$ cat src/rtl/rx_block_sync_ctrl.sv
// 64b/66b receive block-sync controller: hunts for sync-header alignment, drives gearbox slips,
// reports block lock. Optional hi-BER monitor is built only when RX_HI_BER_MONITOR_EN is defined.
module rx_block_sync_ctrl #(
  parameter int LOCK_CNT  = 64,
  parameter int BAD_LIMIT = 16,
  parameter int SLIP_WAIT = 32,
  parameter int BER_WIN   = 19531
) (
  input  logic        clk_i,
  input  logic        rst_i,
  input  logic [65:0] data_i,
  input  logic        data_vld_i,
  output logic [65:0] data_o,
  output logic        data_vld_o,
  output logic        slip_o,
  output logic        block_lock_o,
  output logic        hi_ber_o
);

  localparam int              SLIP_W    = (SLIP_WAIT > 1) ? $clog2(SLIP_WAIT) : 1;
  localparam logic [6:0]      LOCK_C    = 7'(LOCK_CNT);
  localparam logic [4:0]      BAD_C     = 5'(BAD_LIMIT);
  localparam logic [6:0]      WIN_C     = 7'd64;
  localparam logic [SLIP_W-1:0] SLIP_LAST = SLIP_W'(SLIP_WAIT - 1);

  // Counter widths are fixed, so out-of-range parameters are rejected at elaboration.
  if (LOCK_CNT < 1 || LOCK_CNT > 127 || BAD_LIMIT < 1 || BAD_LIMIT > 31 ||
      SLIP_WAIT < 1 || BER_WIN < 2) begin : g_bad_param
    $error("rx_block_sync_ctrl: parameter out of range");
  end

  typedef enum logic [1:0] {ST_HUNT, ST_SLIP, ST_LOCKED} state_t;

  state_t              r_state, w_state_next;
  logic [6:0]          r_sh_cnt, w_sh_cnt_next, w_sh_inc;
  logic [4:0]          r_bad_cnt, w_bad_cnt_next, w_bad_inc;
  logic [SLIP_W-1:0]   r_slip_cnt, w_slip_cnt_next;
  logic                w_slip_next;
  logic                w_hdr_ok, w_hdr_bad;
  logic [65:0]         r_data;
  logic                r_data_vld, r_slip, r_lock;

  assign w_hdr_ok  = data_vld_i && (data_i[1:0] == 2'b01 || data_i[1:0] == 2'b10);
  assign w_hdr_bad = data_vld_i && !(data_i[1:0] == 2'b01 || data_i[1:0] == 2'b10);
  assign w_sh_inc  = (r_sh_cnt == 7'h7f) ? r_sh_cnt : r_sh_cnt + 7'd1;
  assign w_bad_inc = (w_hdr_bad && r_bad_cnt != 5'h1f) ? r_bad_cnt + 5'd1 : r_bad_cnt;

  always_comb begin
    w_state_next    = r_state;
    w_sh_cnt_next   = r_sh_cnt;
    w_bad_cnt_next  = r_bad_cnt;
    w_slip_cnt_next = r_slip_cnt;
    w_slip_next     = 1'b0;
    case (r_state)
      ST_HUNT: begin
        if (w_hdr_ok) begin
          if (w_sh_inc >= LOCK_C) begin
            w_state_next   = ST_LOCKED;
            w_sh_cnt_next  = 7'd0;
            w_bad_cnt_next = 5'd0;
          end else begin
            w_sh_cnt_next = w_sh_inc;
          end
        end else if (w_hdr_bad) begin
          w_state_next    = ST_SLIP;
          w_sh_cnt_next   = 7'd0;
          w_bad_cnt_next  = 5'd0;
          w_slip_cnt_next = '0;
          w_slip_next     = 1'b1;
        end
      end
      ST_SLIP: begin
        // Gearbox needs time to settle after the shift; headers seen here are meaningless.
        w_sh_cnt_next  = 7'd0;
        w_bad_cnt_next = 5'd0;
        if (r_slip_cnt >= SLIP_LAST) begin
          w_state_next    = ST_HUNT;
          w_slip_cnt_next = '0;
        end else begin
          w_slip_cnt_next = r_slip_cnt + SLIP_W'(1);
        end
      end
      ST_LOCKED: begin
        if (data_vld_i) begin
          if (w_bad_inc >= BAD_C) begin
            w_state_next    = ST_SLIP;
            w_sh_cnt_next   = 7'd0;
            w_bad_cnt_next  = 5'd0;
            w_slip_cnt_next = '0;
            w_slip_next     = 1'b1;
          end else if (w_sh_inc >= WIN_C) begin
            w_sh_cnt_next  = 7'd0;
            w_bad_cnt_next = 5'd0;
          end else begin
            w_sh_cnt_next  = w_sh_inc;
            w_bad_cnt_next = w_bad_inc;
          end
        end
      end
      default: begin
        w_state_next = ST_HUNT;
      end
    endcase
  end

  always_ff @(posedge clk_i) begin
    if (rst_i) begin
      r_state    <= ST_HUNT;
      r_sh_cnt   <= 7'd0;
      r_bad_cnt  <= 5'd0;
      r_slip_cnt <= '0;
      r_data     <= 66'd0;
      r_data_vld <= 1'b0;
      r_slip     <= 1'b0;
      r_lock     <= 1'b0;
    end else begin
      r_state    <= w_state_next;
      r_sh_cnt   <= w_sh_cnt_next;
      r_bad_cnt  <= w_bad_cnt_next;
      r_slip_cnt <= w_slip_cnt_next;
      if (data_vld_i) r_data <= data_i;
      // Gate on the state the block arrived in, so the unlocking block still goes through.
      r_data_vld <= data_vld_i && (r_state == ST_LOCKED);
      r_slip     <= w_slip_next;
      r_lock     <= (w_state_next == ST_LOCKED);
    end
  end

  assign data_o       = r_data;
  assign data_vld_o   = r_data_vld;
  assign slip_o       = r_slip;
  assign block_lock_o = r_lock;

`ifdef RX_HI_BER_MONITOR_EN
  localparam int             BER_W    = $clog2(BER_WIN);
  localparam logic [BER_W-1:0] BER_LAST = BER_W'(BER_WIN - 1);

  logic [BER_W-1:0] r_ber_win;
  logic [4:0]       r_ber_cnt, w_ber_cnt_inc;
  logic             r_hi_ber;

  // Saturate at 16: once the threshold is hit the exact count no longer matters.
  assign w_ber_cnt_inc = (w_hdr_bad && r_ber_cnt != 5'd16) ? r_ber_cnt + 5'd1 : r_ber_cnt;

  always_ff @(posedge clk_i) begin
    if (rst_i) begin
      r_ber_win <= '0;
      r_ber_cnt <= 5'd0;
      r_hi_ber  <= 1'b0;
    end else begin
      if (w_ber_cnt_inc >= 5'd16) r_hi_ber <= 1'b1;
      else if (r_ber_win == BER_LAST) r_hi_ber <= 1'b0;
      if (r_ber_win == BER_LAST) begin
        r_ber_win <= '0;
        r_ber_cnt <= 5'd0;
      end else begin
        r_ber_win <= r_ber_win + BER_W'(1);
        r_ber_cnt <= w_ber_cnt_inc;
      end
    end
  end

  assign hi_ber_o = r_hi_ber;
`else
  assign hi_ber_o = 1'b0;
`endif

endmodule

$ cat config.mk
export PLATFORM = ihp-sg13g2
export DESIGN_NAME = rx_block_sync_ctrl
export DESIGN_NICKNAME = d
export VERILOG_FILES = /design/src/rtl/rx_block_sync_ctrl.sv
export SDC_FILE = /design/constraint.sdc
export NUM_CORES = 1
export LEC_CHECK = 0
export BUFFER_PORTS_ARGS = -buffer_cell sg13g2_buf_2
export CAP_MARGIN = 20
export CORE_MARGIN = 25
export CORE_UTILIZATION = 35
export CTS_BUF_LIST = sg13g2_buf_4
export CTS_CLUSTER_DIAMETER = 100
export DETAILED_ROUTE_END_ITERATION = 6
export SYNTH_ARGS = -nofsm -noshare
export SYNTH_HDL_FRONTEND = slang
export SYNTH_SLANG_ARGS = --single-unit
$ cat constraint.sdc
create_clock -name clk_i -period 1.5 [get_ports clk_i]
set_input_delay 0.225 -clock clk_i [delete_from_list [all_inputs] [get_ports clk_i]]
set_output_delay 0.225 -clock clk_i [all_outputs]
set_load 0.1 [all_outputs]
$ cat ihp-sg13g2_excerpts/config.mk
# From ihp-sg13g2/config.mk (excerpt)
# A value set with ?= is a default, which the design's own settings replace.
export DONT_USE_CELLS += \
sg13g2_lgcp_1 \
sg13g2_sighold \
sg13g2_slgcp_1 \
sg13g2_dfrbp_2
export IO_PLACER_V ?= Metal2
export IO_PLACER_H ?= Metal3
export CORE_MARGIN ?= 17.5
export PLACE_DENSITY ?= 0.65
export MIN_ROUTING_LAYER    ?= Metal2
export MAX_ROUTING_LAYER    ?= Metal5
$ cat ihp-sg13g2_excerpts/tech.lef
# From ihp-sg13g2/lef/sg13g2_tech.lef (excerpt)
LAYER Metal2
  TYPE ROUTING ;
  DIRECTION VERTICAL ;
  PITCH 0.48 ;
  WIDTH 0.20 ;
END Metal2
LAYER Metal3
  TYPE ROUTING ;
  DIRECTION HORIZONTAL ;
  PITCH 0.42 ;
  WIDTH 0.20 ;
END Metal3
LAYER Metal4
  TYPE ROUTING ;
  DIRECTION VERTICAL ;
  PITCH 0.48 ;
  WIDTH 0.20 ;
END Metal4
LAYER Metal5
  TYPE ROUTING ;
  DIRECTION HORIZONTAL ;
  PITCH 0.42 ;
  WIDTH 0.20 ;
END Metal5
# From ihp-sg13g2/lef/sg13g2_stdcell.lef (excerpt)
SITE CoreSite
  CLASS CORE ;
  SIZE 0.48 BY 3.78 ;
END CoreSite
$ cat ihp-sg13g2_excerpts/setRC.tcl
# From ihp-sg13g2/setRC.tcl (excerpt)
# Resistance in kohm and capacitance in pF, per um of wire. Final timing uses extracted values instead.
set_layer_rc -layer Metal2 -resistance 2.53519E-03 -capacitance 1.69121E-04
set_layer_rc -layer Metal3 -resistance 1.54329E-03 -capacitance 1.82832E-04
set_layer_rc -layer Metal4 -resistance 6.31424E-04 -capacitance 1.66454E-04
set_layer_rc -layer Metal5 -resistance 6.84051E-04 -capacitance 8.57431E-05
set_wire_rc -signal -resistance 2.07259E-03 -capacitance 1.73072E-04
set_wire_rc -clock -resistance 2.48603E-03 -capacitance 1.44812E-04
$ cat ihp-sg13g2_excerpts/cells.lib
/* Excerpt of the cell library that the flow read, with its values unchanged. It holds, for a
   selection of cell families, the type with the most instances after synthesis of the first run.
   Some cells of the worst setup path after layout of the first run are included. Some of that
   path's arcs have their delay table, with only the index points near the path's slews and loads.
   Of an arc's conditions, only those that set its delay on the path are kept. Other cells,
   attributes and tables are omitted. */
/* ihp-sg13g2/lib/sg13g2_stdcell_typ_1p20V_25C.lib */
library (sg13g2_stdcell_typ_1p20V_25C) {
  delay_model : table_lookup;
  capacitive_load_unit (1,pf);
  leakage_power_unit : "1pW";
  time_unit : "1ns";
  voltage_unit : "1V";
  nom_temperature : 25;
  nom_voltage : 1.2;
  operating_conditions (sg13g2_stdcell_typ_1p20V_25C) {
    process : 1;
    temperature : 25;
    voltage : 1.2;
  }
  lu_table_template (TIMING_DELAY_7x7ds1) {
    variable_1 : input_net_transition;
    variable_2 : total_output_net_capacitance;
  }
  cell (sg13g2_a21oi_1) {
    area : 9.072;
    cell_leakage_power : 114.477;
    pin (Y) {
      direction : "output";
      function : "!((A1*A2)+B1)";
    }
    pin (A1) {
      direction : "input";
      capacitance : 0.00301392;
    }
    pin (A2) {
      direction : "input";
      capacitance : 0.00304949;
    }
    pin (B1) {
      direction : "input";
      capacitance : 0.00287829;
    }
  }
  cell (sg13g2_a221oi_1) {
    area : 14.5152;
    pin (Y) {
      direction : "output";
      function : "!((A1*A2)+(B1*B2)+C1)";
      timing () {
        related_pin : "B1";
        timing_sense : negative_unate;
        timing_type : combinational;
        when : "(A1 * !A2 * B2 * !C1)";
        cell_rise (TIMING_DELAY_7x7ds1) {
          index_1 ("0.0186, 0.0966, 0.174");
          index_2 ("0.001, 0.0234");
          values ( \
            "0.0954356, 0.296232", \
            "0.122105, 0.32595", \
            "0.141586, 0.351917" \
          );
        }
      }
    }
    pin (A1) {
      direction : "input";
      capacitance : 0.00296655;
    }
    pin (A2) {
      direction : "input";
      capacitance : 0.00300247;
    }
    pin (B1) {
      direction : "input";
      capacitance : 0.00292453;
    }
    pin (B2) {
      direction : "input";
      capacitance : 0.00302059;
    }
    pin (C1) {
      direction : "input";
      capacitance : 0.0028559;
    }
  }
  cell (sg13g2_and2_1) {
    area : 9.072;
    pin (X) {
      direction : "output";
      function : "(A*B)";
      timing () {
        related_pin : "B";
        timing_sense : positive_unate;
        timing_type : combinational;
        cell_rise (TIMING_DELAY_7x7ds1) {
          index_1 ("0.0186, 0.0966, 0.174, 0.3294");
          index_2 ("0.001, 0.0234");
          values ( \
            "0.0708644, 0.139707", \
            "0.101782, 0.171414", \
            "0.12286, 0.19369", \
            "0.153264, 0.226618" \
          );
        }
      }
    }
    pin (A) {
      direction : "input";
      capacitance : 0.00254256;
    }
    pin (B) {
      direction : "input";
      capacitance : 0.00253612;
    }
  }
  cell (sg13g2_buf_1) {
    area : 7.2576;
    cell_leakage_power : 110.317;
    pin (X) {
      direction : "output";
      function : "A";
      timing () {
        related_pin : "A";
        timing_sense : positive_unate;
        timing_type : combinational;
        cell_rise (TIMING_DELAY_7x7ds1) {
          index_1 ("0.0966, 0.174");
          index_2 ("0.001, 0.0234");
          values ( \
            "0.0829743, 0.149228", \
            "0.103788, 0.170779" \
          );
        }
      }
    }
    pin (A) {
      direction : "input";
      capacitance : 0.00226339;
    }
  }
  cell (sg13g2_dfrbpq_1) {
    area : 48.9888;
    cell_leakage_power : 510.516;
    pin (Q) {
      direction : "output";
      function : "IQ";
      timing () {
        related_pin : "CLK";
        timing_sense : non_unate;
        timing_type : rising_edge;
        cell_rise (TIMING_DELAY_7x7ds1) {
          index_1 ("0.0186, 0.0966, 0.174");
          index_2 ("0.0234, 0.039");
          values ( \
            "0.221556, 0.264872", \
            "0.259702, 0.303134", \
            "0.28525, 0.328671" \
          );
        }
      }
    }
    pin (CLK) {
      direction : "input";
      capacitance : 0.00276968;
    }
    pin (D) {
      direction : "input";
      capacitance : 0.00141962;
    }
    pin (RESET_B) {
      direction : "input";
      capacitance : 0.00508666;
    }
    ff (IQ,IQN) {
      clear : "RESET_B'";
      clocked_on : "CLK";
      next_state : "D";
    }
  }
  cell (sg13g2_nand2_1) {
    area : 7.2576;
    cell_leakage_power : 81.2456;
    pin (Y) {
      direction : "output";
      function : "!(A*B)";
    }
    pin (A) {
      direction : "input";
      capacitance : 0.00288593;
    }
    pin (B) {
      direction : "input";
      capacitance : 0.00297812;
    }
  }
  cell (sg13g2_nor2_1) {
    area : 7.2576;
    pin (Y) {
      direction : "output";
      function : "!(A+B)";
      timing () {
        related_pin : "A";
        timing_sense : negative_unate;
        timing_type : combinational;
        cell_fall (TIMING_DELAY_7x7ds1) {
          index_1 ("0.0186, 0.0966");
          index_2 ("0.001, 0.0234, 0.039");
          values ( \
            "0.025147, 0.0766595, 0.111257", \
            "0.0514367, 0.123247, 0.160424" \
          );
        }
      }
    }
    pin (A) {
      direction : "input";
      capacitance : 0.00304068;
    }
    pin (B) {
      direction : "input";
      capacitance : 0.00291906;
    }
  }
  cell (sg13g2_nor2b_2) {
    area : 12.7008;
    pin (Y) {
      direction : "output";
      function : "!(A+!B_N)";
      timing () {
        related_pin : "B_N";
        timing_sense : positive_unate;
        timing_type : combinational;
        cell_rise (TIMING_DELAY_7x7ds1) {
          index_1 ("0.0186, 0.0966, 0.174");
          index_2 ("0.001, 0.0468, 0.078");
          values ( \
            "0.0785573, 0.213982, 0.30378", \
            "0.116584, 0.252127, 0.34221", \
            "0.14183, 0.278166, 0.368214" \
          );
        }
      }
    }
    pin (A) {
      direction : "input";
      capacitance : 0.00567165;
    }
    pin (B_N) {
      direction : "input";
      capacitance : 0.00268047;
    }
  }
}
## Yosys cells after proc, flatten, opt, wreduce, memory -nomap -nowiden

Index checks and enable logic that the tools add are counted.

- Reductions and logical operators: 11
- Magnitude comparators: 3
- $add $sub $neg: 3
- Equal/unequal tests: 13
- Multiplexer cells: 32

Operators by type and width:

| kind | number |
|---|---|
| two-way mux 5 bit | 11 |
| two-way mux 7 bit | 6 |
| one-hot mux 5 bit (3 select lines) | 2 |
| one-hot mux 7 bit (3 select lines) | 1 |
| two-way mux 2 bit | 6 |
| adder 5 x 1 -> 5 bit, second input constant | 2 |
| greater-or-equal comparator 5 bit, second input constant | 2 |
| != test 2 bit, second input constant | 4 |
| adder 7 x 1 -> 7 bit, second input constant | 1 |
| == test 7 bit, second input constant | 1 |
| greater-or-equal comparator 7 bit, second input constant | 1 |
| == test 2 bit, second input constant | 3 |
| != test 3 bit, second input constant | 2 |
| one-hot mux 2 bit (3 select lines) | 1 |
| != test 5 bit, second input constant | 1 |
| AND reduction 5 bit | 1 |
| == test 2 x 1 -> 1 bit, second input constant | 2 |
| logical AND 1 bit | 4 |
| two-way mux 1 bit | 4 |
| AND reduction 4 bit | 1 |
| AND reduction 3 bit | 1 |
| nonzero test 3 bit | 1 |
| zero test 2 bit | 1 |
| one-hot mux 1 bit (2 select lines) | 1 |
| other kinds (2) | 2 |

- Input port bits: 69
- Output and inout port bits: 70
- Bits in registers: 88
- Logic and storage cells: 70

## Logic depth before layout (Yosys ltp)

Gate-level depths: netlist of the first run.

- Depth in word-level cells: 11
- Mapped depth: 6
- Mapped depth without buffers: 4

## Least setup slack after synthesis of the first run

Ideal clock, no wire load.

- Path kind: register to register
- Start: register r_state[1]
- End: register r_sh_cnt[0]
- Data required time: 1.381 ns
- Library setup time: 0.119 ns
- Path buffers: 1
- Cell stages (with the launch flop): 6
- Setup slack: 0.290 ns
- Data arrival time: 1.090 ns
- Cells stage by stage: dfrbpq_1 > and2_1 > nor2_1 > a221oi_1 > buf_2 > nor2b_2

- Longest elaborated chain between the ends: 3
- Elaborated cells between the ends (all ways): 8
- Classes of those cells: 4 x eq/ne; 1 x mux; 3 x reduce/logical

Ends and longest elaborated chain:

| element | RTL line | RTL |
|---|---|---|
| start, declared | 34 | `state_t r_state, w_state_next;` |
| start signal, assigned | 117 | `r_state <= w_state_next;` |
| == test 2 bit (tied with other cells) | 54 | `case (r_state)` |
| != test 2 bit (no source line) (tied with other cells) | -- |  |
| AND reduction 3 bit (no source line) | -- |  |
| end signal, assigned | 118 | `r_sh_cnt <= w_sh_cnt_next;` |
| end, declared | 35 | `logic [6:0] r_sh_cnt, w_sh_cnt_next, w_sh_inc;` |

Several ways; a longest one is shown, not always the timed one.
A chain may end at the register's enable or synchronous reset.

## Worst setup path after layout of the first run

- Start: register r_state[0]
- End: register r_sh_cnt[0]

The elaborated chain is that of the path after synthesis.

## Cells and area after synthesis of the first run, for the excerpt's cell types

Instances and area:

| library cell | number | total area (sq um) |
|---|---|---|
| nand2_1 | 139 | 1008.8 |
| dfrbpq_1 | 85 | 4164.0 |
| a21oi_1 | 75 | 680.4 |
| buf_1 | 22 | 159.7 |
| and2_1 | 10 | 90.7 |
| nor2_1 | 7 | 50.8 |
| a221oi_1 | 4 | 58.1 |
| nor2b_2 | 4 | 50.8 |
| other types (16) | 51 | 515.3 |
| all cells | 397 | 6778.6 |

## Slew, load and delay along the final worst setup path of the first run

Loads are pin plus wire capacitance. Wire resistance can move a delay away from a plain table lookup.

- Path kind: register to register
- Clock arrival at the launching flip-flop: 0.2897 ns

Arcs:

| library cell | arc | edges | wire delay to the input (ns) | input transition (ns) | fanout | load capacitance (pF) | arc delay (ns) | arrival at the output (ns) |
|---|---|---|---|---|---|---|---|---|
| dfrbpq_1 | CLK to Q | rise to rise | 0.0000 | 0.0459 | 7 | 0.0308 | 0.2554 | 0.5452 |
| buf_1 | A to X | rise to rise | 0.0002 | 0.1305 | 6 | 0.0218 | 0.1537 | 0.6991 |
| and2_1 | B to X | rise to rise | 0.0001 | 0.0967 | 3 | 0.0104 | 0.1310 | 0.8302 |
| nor2_1 | A to Y | rise to fall | 0.0000 | 0.0561 | 2 | 0.0118 | 0.0673 | 0.8976 |
| a221oi_1 | B1 to Y | fall to rise | 0.0001 | 0.0608 | 2 | 0.0052 | 0.1480 | 1.0457 |
| buf_1 | A to X | rise to rise | 0.0000 | 0.1354 | 5 | 0.0207 | 0.1518 | 1.1975 |
| nor2b_2 | B_N to Y | rise to rise | 0.0003 | 0.0928 | 1 | 0.0037 | 0.1227 | 1.3205 |

- Data arrival time: 1.3205 ns
- Data required time: 1.6735 ns
- Setup slack: 0.3530 ns

==> results of run 1 <==
area by class of cell:
cell class,instances,area share
Inverter,7,0.00422
Timing Repair Buffer,177,0.170
Clock buffer,17,0.0273
Sequential cell,85,0.461
Clock inverter,11,0.00663
Multi-Input combinational cell,276,0.261
Tie cell,86,0.0691
state kept, by name (all words and copies together) (netlist names):
signal,flops
data_vld_o,1
data_o,66
r_state,2
r_sh_cnt,6
r_slip_cnt,5
r_bad_cnt,4
slip_o,1
through the flow:
| stage | setup WS (ps) | total power (uW) | hold WS [ps] | utilization | cells |
|---|---|---|---|---|---|
| after CTS | 345 | 4870 | 79.8 | 0.478 | 659 |
| after detailed placement | 279 | 3920 | 291 | 0.462 | 631 |
| final | 353 | 4830 | 103 | 0.478 | 659 |
| after floorplan | 290 | 3720 | 282 | - | 481 |
| after global placement | 275 | 3910 | 289 | 0.462 | 631 |
| after global routing | 240 | 5000 | 66.8 | 0.478 | 659 |
cells by family after synthesis:
family	count (synthesis)	share of synthesized area
and+or+nand+nor	185	0.215
DFF	85	0.614
AOI/OAI and AO/OA	82	0.113
buffers and inverters	34	0.0359
xor gates and xnor gates	9	0.0193
other	2	0.00214
worst paths after layout:
kind,slack [ps],cells after the start,startpoint,to
setup / recovery,350,6,r_state[0],r_sh_cnt[0]
hold / removal,100,3,data_i[44],data_o[44]
setup reg to reg,350,6,r_state[0],r_sh_cnt[0]
hold reg to reg,310,2,data_o[5],data_o[5]
worst register-to-register path, delay by kind of cell, from the launching register on:
| family | cells | stage delay, ps |
|---|---|---|
| simple gates | 3 | 320 |
| compound gates | 1 | 150 |
| buf+inv | 2 | 300 |
| flops | 1 | 260 |
power by group through the flow:
stage | sequential, uW | combinational [uW] | clock (uW)
2_1_floorplan | 3560 | 166 | 0
3_3_place_gp | 3250 | 662 | 0
3_5_place_dp | 3250 | 669 | 0
4_1_cts | 3210 | 670 | 986
5_1_grt | 3220 | 714 | 1070
6_report | 3210 | 668 | 942
synthesized netlist by cell type, drive strengths merged:
library cell and instances:
a221oi 4, dfrbpq 85, nand3 4, nor3 3
tiehi 1, nor2b 4, a21o 1, xor2 1
o21ai 2, inv 7, nand2b 3, and4 1
nand2 139, a21oi 75, or2 2, nor2 7
tielo 1, buf 27, xnor2 8, and3 1
nand4 5, and2 10, nor4 6
cell usage in the layout (no fill, tap or decap):
cell type	netlist	final
buf_2	5	140
nand2_1	139	139
dfrbpq_1	85	85
tiehi	1	85
a21oi_1	75	75
buf_1	22	37
inv_1	7	18
buf_4	0	17
and2_1	10	10
xnor2_1	8	8
nor2_1	7	7
nor4_1	6	6
nand4_1	5	5
nand3_1	4	4
nor2b_2	4	4
a221oi_1	4	4
nor3_1	3	3
nand2b_1	3	3
o21ai_1	2	2
or2_1	2	2
and4_1	1	1
a21o_1	1	1
and3_1	1	1
xor2_1	1	1
tielo	1	1
routing by layer:
metal	global-route usage	routed length (um)
Metal2	0.143	8050
Metal4	0	222
Metal3	0.0991	7310
Metal5	0	0
==> results.toml, run 1 <==
[sta]
tns_ps = 0
rsz0062_at_grt = "no"
drv_slew = 0
relSlewSlack = 0.893
skew_ps = 2.76
hold_viol_final = 0
fin_crit_sh = 0.765
max_slew.worst_pin.slew_ps = 267
drv_fanout = 1
setup_violations = 0
fmax_mhz = 872
min_period_ps = 1150

[clock_tree]
tritoncts = "done"
clk_pin_slew_ps = 50
max-clock-path-buffers = 2
cts_buffers = 17
cts_setup_buffers = 0
clk_latency_ps = 290
cts-htree-levels = 4
cts_num_sinks = 85
hold_buffers = 0
cts_resized = 0
root_buffer = "buf_4"

[critical_path]
end_kind = "register"
cp_top_family = "simple AND/OR/NAND/NOR gates"
crit_buf_inv = 2
cpPeakStageDelay_ps = 260
critPathMostFrequentCell = "buf_1"
cp_data_required_time_ps = 1670
worstSetupPathType = "register to register"
cp_data_arrival_time_ps = 1320
cp-start-kind = "register"
cp_max_fo = 7
crit_path_cell_trace = "buf_1, and2_1, nor2_1, a221oi_1, buf_1, nor2b_2"
slowest_stage = "dfrbpq_1"

[run]
maxCapViolations = 0

[synthesis]
yosys.area.top_type = "dfrbpq_1"
synth.distinct_cells = 24
syn-cell-area_um2 = 6780
synth_top_area_share = 0.614
syn-instance-count = 397
synth.avg_cell_area_um2 = 17.1
yosys-top-cells-area = "dfrbpq_1 61%, nand2_1 15%, a21oi_1 10%, buf_1 2.4%, xnor2_1 1.7%"
synth_seq_cells = 85
ys_seq_area_frac = 0.614
synth_warnings = 1

[cells_and_area]
drive_gt1_frac = 0.244
nets = 719
fillerInstances = 1150
multi_input_area_um2 = 2360
syn_to_final_growth_pct = 33.2
finalInstanceArea_um2 = 9030
num_antenna_cells = 0
regArea_um2 = 4160

[power]
p_leak_uw = 0.647
p_comb_frac = 0.139
power_frac_seq = 0.666
pwr-share-clk = 0.195
peakVddDrop_uv = 21500
internal-power_uw = 3770
p_per_area_nw_per_um2 = 534
swShare = 0.218
p_switching_uw = 1050

[routing]
drt_iter0_markers = 148
drt_wl_total_um = 15600
via_per_inst = 4.93
final_antenna_net_count = 0
drcViolationCount = 0
via_count = 3252
routedWlPerCell_um = 23.6
drt_pass1_iterations = 6

[die]
core_area_um2 = 18900
nWellTaps = 0
dieHeight_um = 189
die_w_um = 189
ios = 139
die-area_um2 = 35800
initial_core_util = 0.359
num_rows = 36

[hold_path]
hold_class = "primary input to register"

[run_status]
status = "complete, but fails checks"
violations = "max-fanout violations"

[global_routing]
antenna_found_initial = 0
grt_pass1_vias = 3494
grt.total_usage = 0.0594
globalRouteOverflowTotal = 0
grt_pass1_wl_um = 23700
grt_max_degree = 17

[placement]
post_dp_cell_area_um2 = 8720
port_buffers = 137
hpwl_um = 13000
gp_congestion = 0.588
Note: power is estimated with default switching activity, not from simulation.
==> inputs of run 2 (changes only) <==
- clock period: 1.5 -> 0.95 ns (I/O delays scaled with it)
==> results.toml, run 2 (synthesized netlist as in run 1, its figures left out) <==
[run_status]
status = "complete, but fails checks"
violations = "max-fanout violations"

[global_routing]
metal4_usage = 0
grt.total_usage = 0.0601
grt.metal3_usage = 0.0986
grt_pass1_wl_um = 24200
grt_use_metal2 = 0.147
globalRouteOverflowTotal = 0
antenna_found_initial = 0
grt_max_degree = 17
grt-busiest-layer = "Metal2"
grt_pass1_vias = 3606

[power]
peakVddDrop_uv = 11400
p_leak_uw = 0.617
p_per_area_nw_per_um2 = 793

[critical_path]
worstSetupPathType = "register to register"
ff2ff_path_depth = 5
cp_data_arrival_time_ps = 1110
cp_data_required_time_ps = 1120
crit_path_cell_trace = "buf_1, a21o_1, a221oi_1, buf_2, nor2b_2"
end_kind = "register"
slowest_stage = "dfrbpq_2"
r2r_end = "r_sh_cnt[0]"
reg2reg_from = "r_state[0]"
cp-startpoint = "r_state[0]"
cpPeakStageDelay_ps = 230
cp-start-kind = "register"
cp_max_fo = 8
ff2ff_setup_slack_ps = 10

[routing]
drt_pass1_iterations = 4
routedWlPerCell_um = 23.1
final_antenna_net_count = 0
via_count = 3410
via_per_inst = 4.78
drcViolationCount = 0
drt_wl_total_um = 16500
drt_iter0_markers = 165

[placement]
hpwl_um = 13000
port_buffers = 137
pre_cts_ws_ps = -151
gp_congestion = 0.582

[clock_tree]
cts_buffers = 17
cts_num_sinks = 85
clk_pin_slew_ps = 50
tritoncts = "done"
cts-htree-levels = 4
clk_latency_ps = 290
max-clock-path-buffers = 2
root_buffer = "buf_4"

[die]
die-area_um2 = 35800
dieHeight_um = 189
initial_core_util = 0.359
nWellTaps = 0
num_rows = 36
core_area_um2 = 18900
ios = 139
die_w_um = 189

[cells_and_area]
nets = 774
syn_to_final_growth_pct = 44.2
final_util = 0.518
largest_reg_flops = 66
final_common_cell = "buf_2"
drive_gt1_frac = 0.262
final_cell_mix = "151 x buf_2, 138 x nand2_1, 85 x tiehi"
num_antenna_cells = 0

[sta]
fin_crit_sh = 0.986
drv_slew = 0
drv_fanout = 1
setup_violations = 0
hold_viol_final = 0
rsz0062_at_grt = "yes"
max_slew.worst_pin.slew_ps = 231
relSlewSlack = 0.908
finalWorstSetupSlack_ps = 12.9
fmax_mhz = 1070
timing.hold.ws_ps = 24.2
skew_ps = 3.76
min_period_ps = 937

[hold_path]
hold_end = "data_o[4]"
hold_class = "primary input to register"
min_path_cells = 3
hp-start = "data_i[4]"

[run]
maxCapViolations = 0
## run 2: changes by cell type in the layout (fill, tap and decap cells not counted), sizes merged
cell	change
dlygate4sd3	+24
buf	+31
## run 2: final cells by class
| cell class | instances | area, um^2 |
|---|---|---|
| fill | 1107 | 9100 |
| inverter | 7 | 38.1 |
| clock inverter | 11 | 59.9 |
| tie | 86 | 624 |
| multi-input combinational | 276 | 2380 |
| sequential | 85 | 4170 |
| clock buffer | 17 | 247 |
| timing repair buffer | 232 | 2250 |
## run 2: worst max path at each step
stage                         end  slack (ps)  depth (start not counted)
CTS                 r_slip_cnt[4]          10                          5
detailed placement     data_o[35]        -150                          7
global route          r_sh_cnt[5]         -40                          5
finish                r_sh_cnt[0]          10                          5
floorplan             r_sh_cnt[0]         -70                          5
global placement      r_sh_cnt[0]         -80                          6
## run 2: timing repair
action	in CTS	in global routing
setup buffers	0	5
endpoints found under the hold margin	0	24
gates resized for setup	2	12
pin swaps	0	5
setup endpoints to repair	7	16
hold buffers	0	24
## run 2: through the flow
step	cell area (um^2)	setup TNS [ps]	power, uW	std cells
5_1_grt	9770	-282	8040	714
6_report	9770	0	7750	714
3_3_place_gp	8970	-695	6220	656
2_1_floorplan	7390	-516	5880	481
3_5_place_dp	8980	-2010	6230	657
4_1_cts	9290	0	7740	685
## run 2: metal layers
metal | wire [um] | part of all wire | vias to the layer above
Metal4 | 90 | 0.0055 | 0
Metal1 | - | - | 1911
Metal3 | 7220 | 0.44 | 22
Metal2 | 9190 | 0.56 | 1477
Metal5 | 0 | 0 | -
## run 2: worst max-delay path: cells and delay by family, from the launching register on
family	cells	cell delay (ps)
AO/OA/AOI/OAI	2	260
flip-flops	1	230
buffers and inverters	2	220
AND/OR/NAND/NOR	1	110
## run 2: report_power, final
| group | switching, uW | internal [uW] |
|---|---|---|
| Clock | 812 | 687 |
| Combinational | 824 | 351 |
| Sequential | 57.3 | 5020 |
==> inputs of run 3 (changes only) <==
--- a/config.mk
+++ b/config.mk
@@ -11,3 +11,2 @@
 export CORE_UTILIZATION = 35
-export CTS_BUF_LIST = sg13g2_buf_4
 export CTS_CLUSTER_DIAMETER = 100
==> constraint.sdc (replaced) <==
create_clock -name clk_i -period 0.95 [get_ports clk_i]
set_input_delay 0 -clock clk_i [delete_from_list [all_inputs] [get_ports clk_i]]
set_output_delay 0 -clock clk_i [all_outputs]
set_load 0.1 [all_outputs]
==> results.toml, run 3 (synthesized netlist as in run 1, its figures left out) <==
[run_status]
status = "complete, but fails checks"
violations = "max-fanout violations"

[clock_tree]
tritoncts = "done"
cts-htree-levels = 4
clk_latency_ps = 290
root_buffer = "buf_8"
max-clock-path-buffers = 2
clk_pin_slew_ps = 30
cts_num_sinks = 85
cts_buffers = 17

[sta]
min_period_ps = 936
setup_violations = 0
skew_ps = 3.97
rsz0062_at_grt = "yes"
drv_slew = 0
fmax_mhz = 1070
drv_fanout = 1
timing.hold.ws_ps = 86.1
max_slew.worst_pin.slew_ps = 234
relSlewSlack = 0.907
finalWorstSetupSlack_ps = 14.2
fin_crit_sh = 0.985
hold_viol_final = 0

[critical_path]
slowest_stage = "dfrbpq_2"
crit_path_cell_trace = "and2_1, nor2_2, a221oi_1, buf_2, nor2b_2"
cp_max_fo = 8
worstSetupPathType = "register to register"
cp_data_arrival_time_ps = 1110
cp_data_required_time_ps = 1120
end_kind = "register"
cpPeakStageDelay_ps = 220
crit_buf_inv = 1
cp_top_family = "simple AND/OR/NAND/NOR gates"
cp-start-kind = "register"

[die]
die-area_um2 = 35800
core_area_um2 = 18900
dieHeight_um = 189
initial_core_util = 0.359
nWellTaps = 0
ios = 139
die_w_um = 189
num_rows = 36

[cells_and_area]
syn_to_final_growth_pct = 60.3
final_common_cell = "buf_2"
regArea_um2 = 4170
final_cell_mix = "153 x buf_2, 139 x nand2_1, 85 x tiehi"
largest_reg_flops = 66
num_antenna_cells = 0
fillerInstances = 1005
nets = 805
drive_gt1_frac = 0.248
multi_input_area_um2 = 2380
finalInstanceArea_um2 = 10900
final_util = 0.576

[power]
peakVddDrop_uv = 23500
power.total_uw = 10200
p_leak_uw = 0.584
p_per_area_nw_per_um2 = 934

[placement]
pre_cts_ws_ps = -26.0
gp_congestion = 0.586
port_buffers = 137
post_dp_cell_area_um2 = 8880
hpwl_um = 13000

[routing]
wl_metal4_um = 128
via_per_inst = 4.96
drcViolationCount = 0
drt_wl_total_um = 18000
wl_metal3_um = 7450
drt-metal2-wl_um = 10400
final_antenna_net_count = 0
drt_pass1_iterations = 4
via_count = 3714
drt_iter0_markers = 241
routedWlPerCell_um = 24.0

[global_routing]
grt_pass1_vias = 3907
globalRouteOverflowTotal = 0
grt.total_usage = 0.0681
antenna_found_initial = 0
grt_pass1_wl_um = 27400
grt_max_degree = 17

[run]
maxCapViolations = 0

[hold_path]
hold_class = "primary input to register"
-- run 3: final timing paths --
check / slack [ps] / start / endpoint / cells after the start
worst max register to register: 10 / r_state[0] / r_sh_cnt[5] / 5
worst min-delay path: 90 / data_vld_i / data_o[40] / 4
worst min register to register: 300 / data_o[31] / data_o[31] / 2
worst max-delay path: 10 / r_state[0] / r_sh_cnt[5] / 5
-- run 3: power breakdown --
part | internal (uW) | switching, uW
Sequential | 5040 | 59.2
Combinational | 429 | 845
Clock | 2600 | 1180
-- run 3: area by class of cell --
class	instances	area share
Timing Repair Buffer	263	0.259
Sequential cell	85	0.384
Clock inverter	11	0.00551
Tie cell	86	0.0574
Inverter	7	0.00351
Multi-Input combinational cell	276	0.219
Clock buffer	21	0.0716
-- run 3: repair_timing --
action,CTS,global route
hold buffers,67,0
setup buffers,0,3
pin swaps,0,6
hold endpoints to repair,69,0
resized for setup,2,10
endpoints found under the setup margin,6,14
-- run 3: through the flow --
stage / TNS (ps) / cells
final: 0 / 749
after global routing: -494 / 749
after CTS: 0 / 746
after detailed placement: -50.3 / 647
after global placement: 0 / 647
after floorplan: -516 / 481
-- run 3: routing by layer --
layer / share of wire / track usage / vias to the layer above
Metal5: 0 / 0 / -
Metal4: 0.0071 / 0 / 0
Metal3: 0.41 / 0.100 / 42
Metal2: 0.58 / 0.181 / 1689
Metal1: - / - / 1983
-- run 3: worst reg2reg max path, delay by kind of cell (launching register included) --
family          cells  stage delay [ps]
compound gates      1              170
flops               1              220
simple gates        3              280
buf+inv             1              150
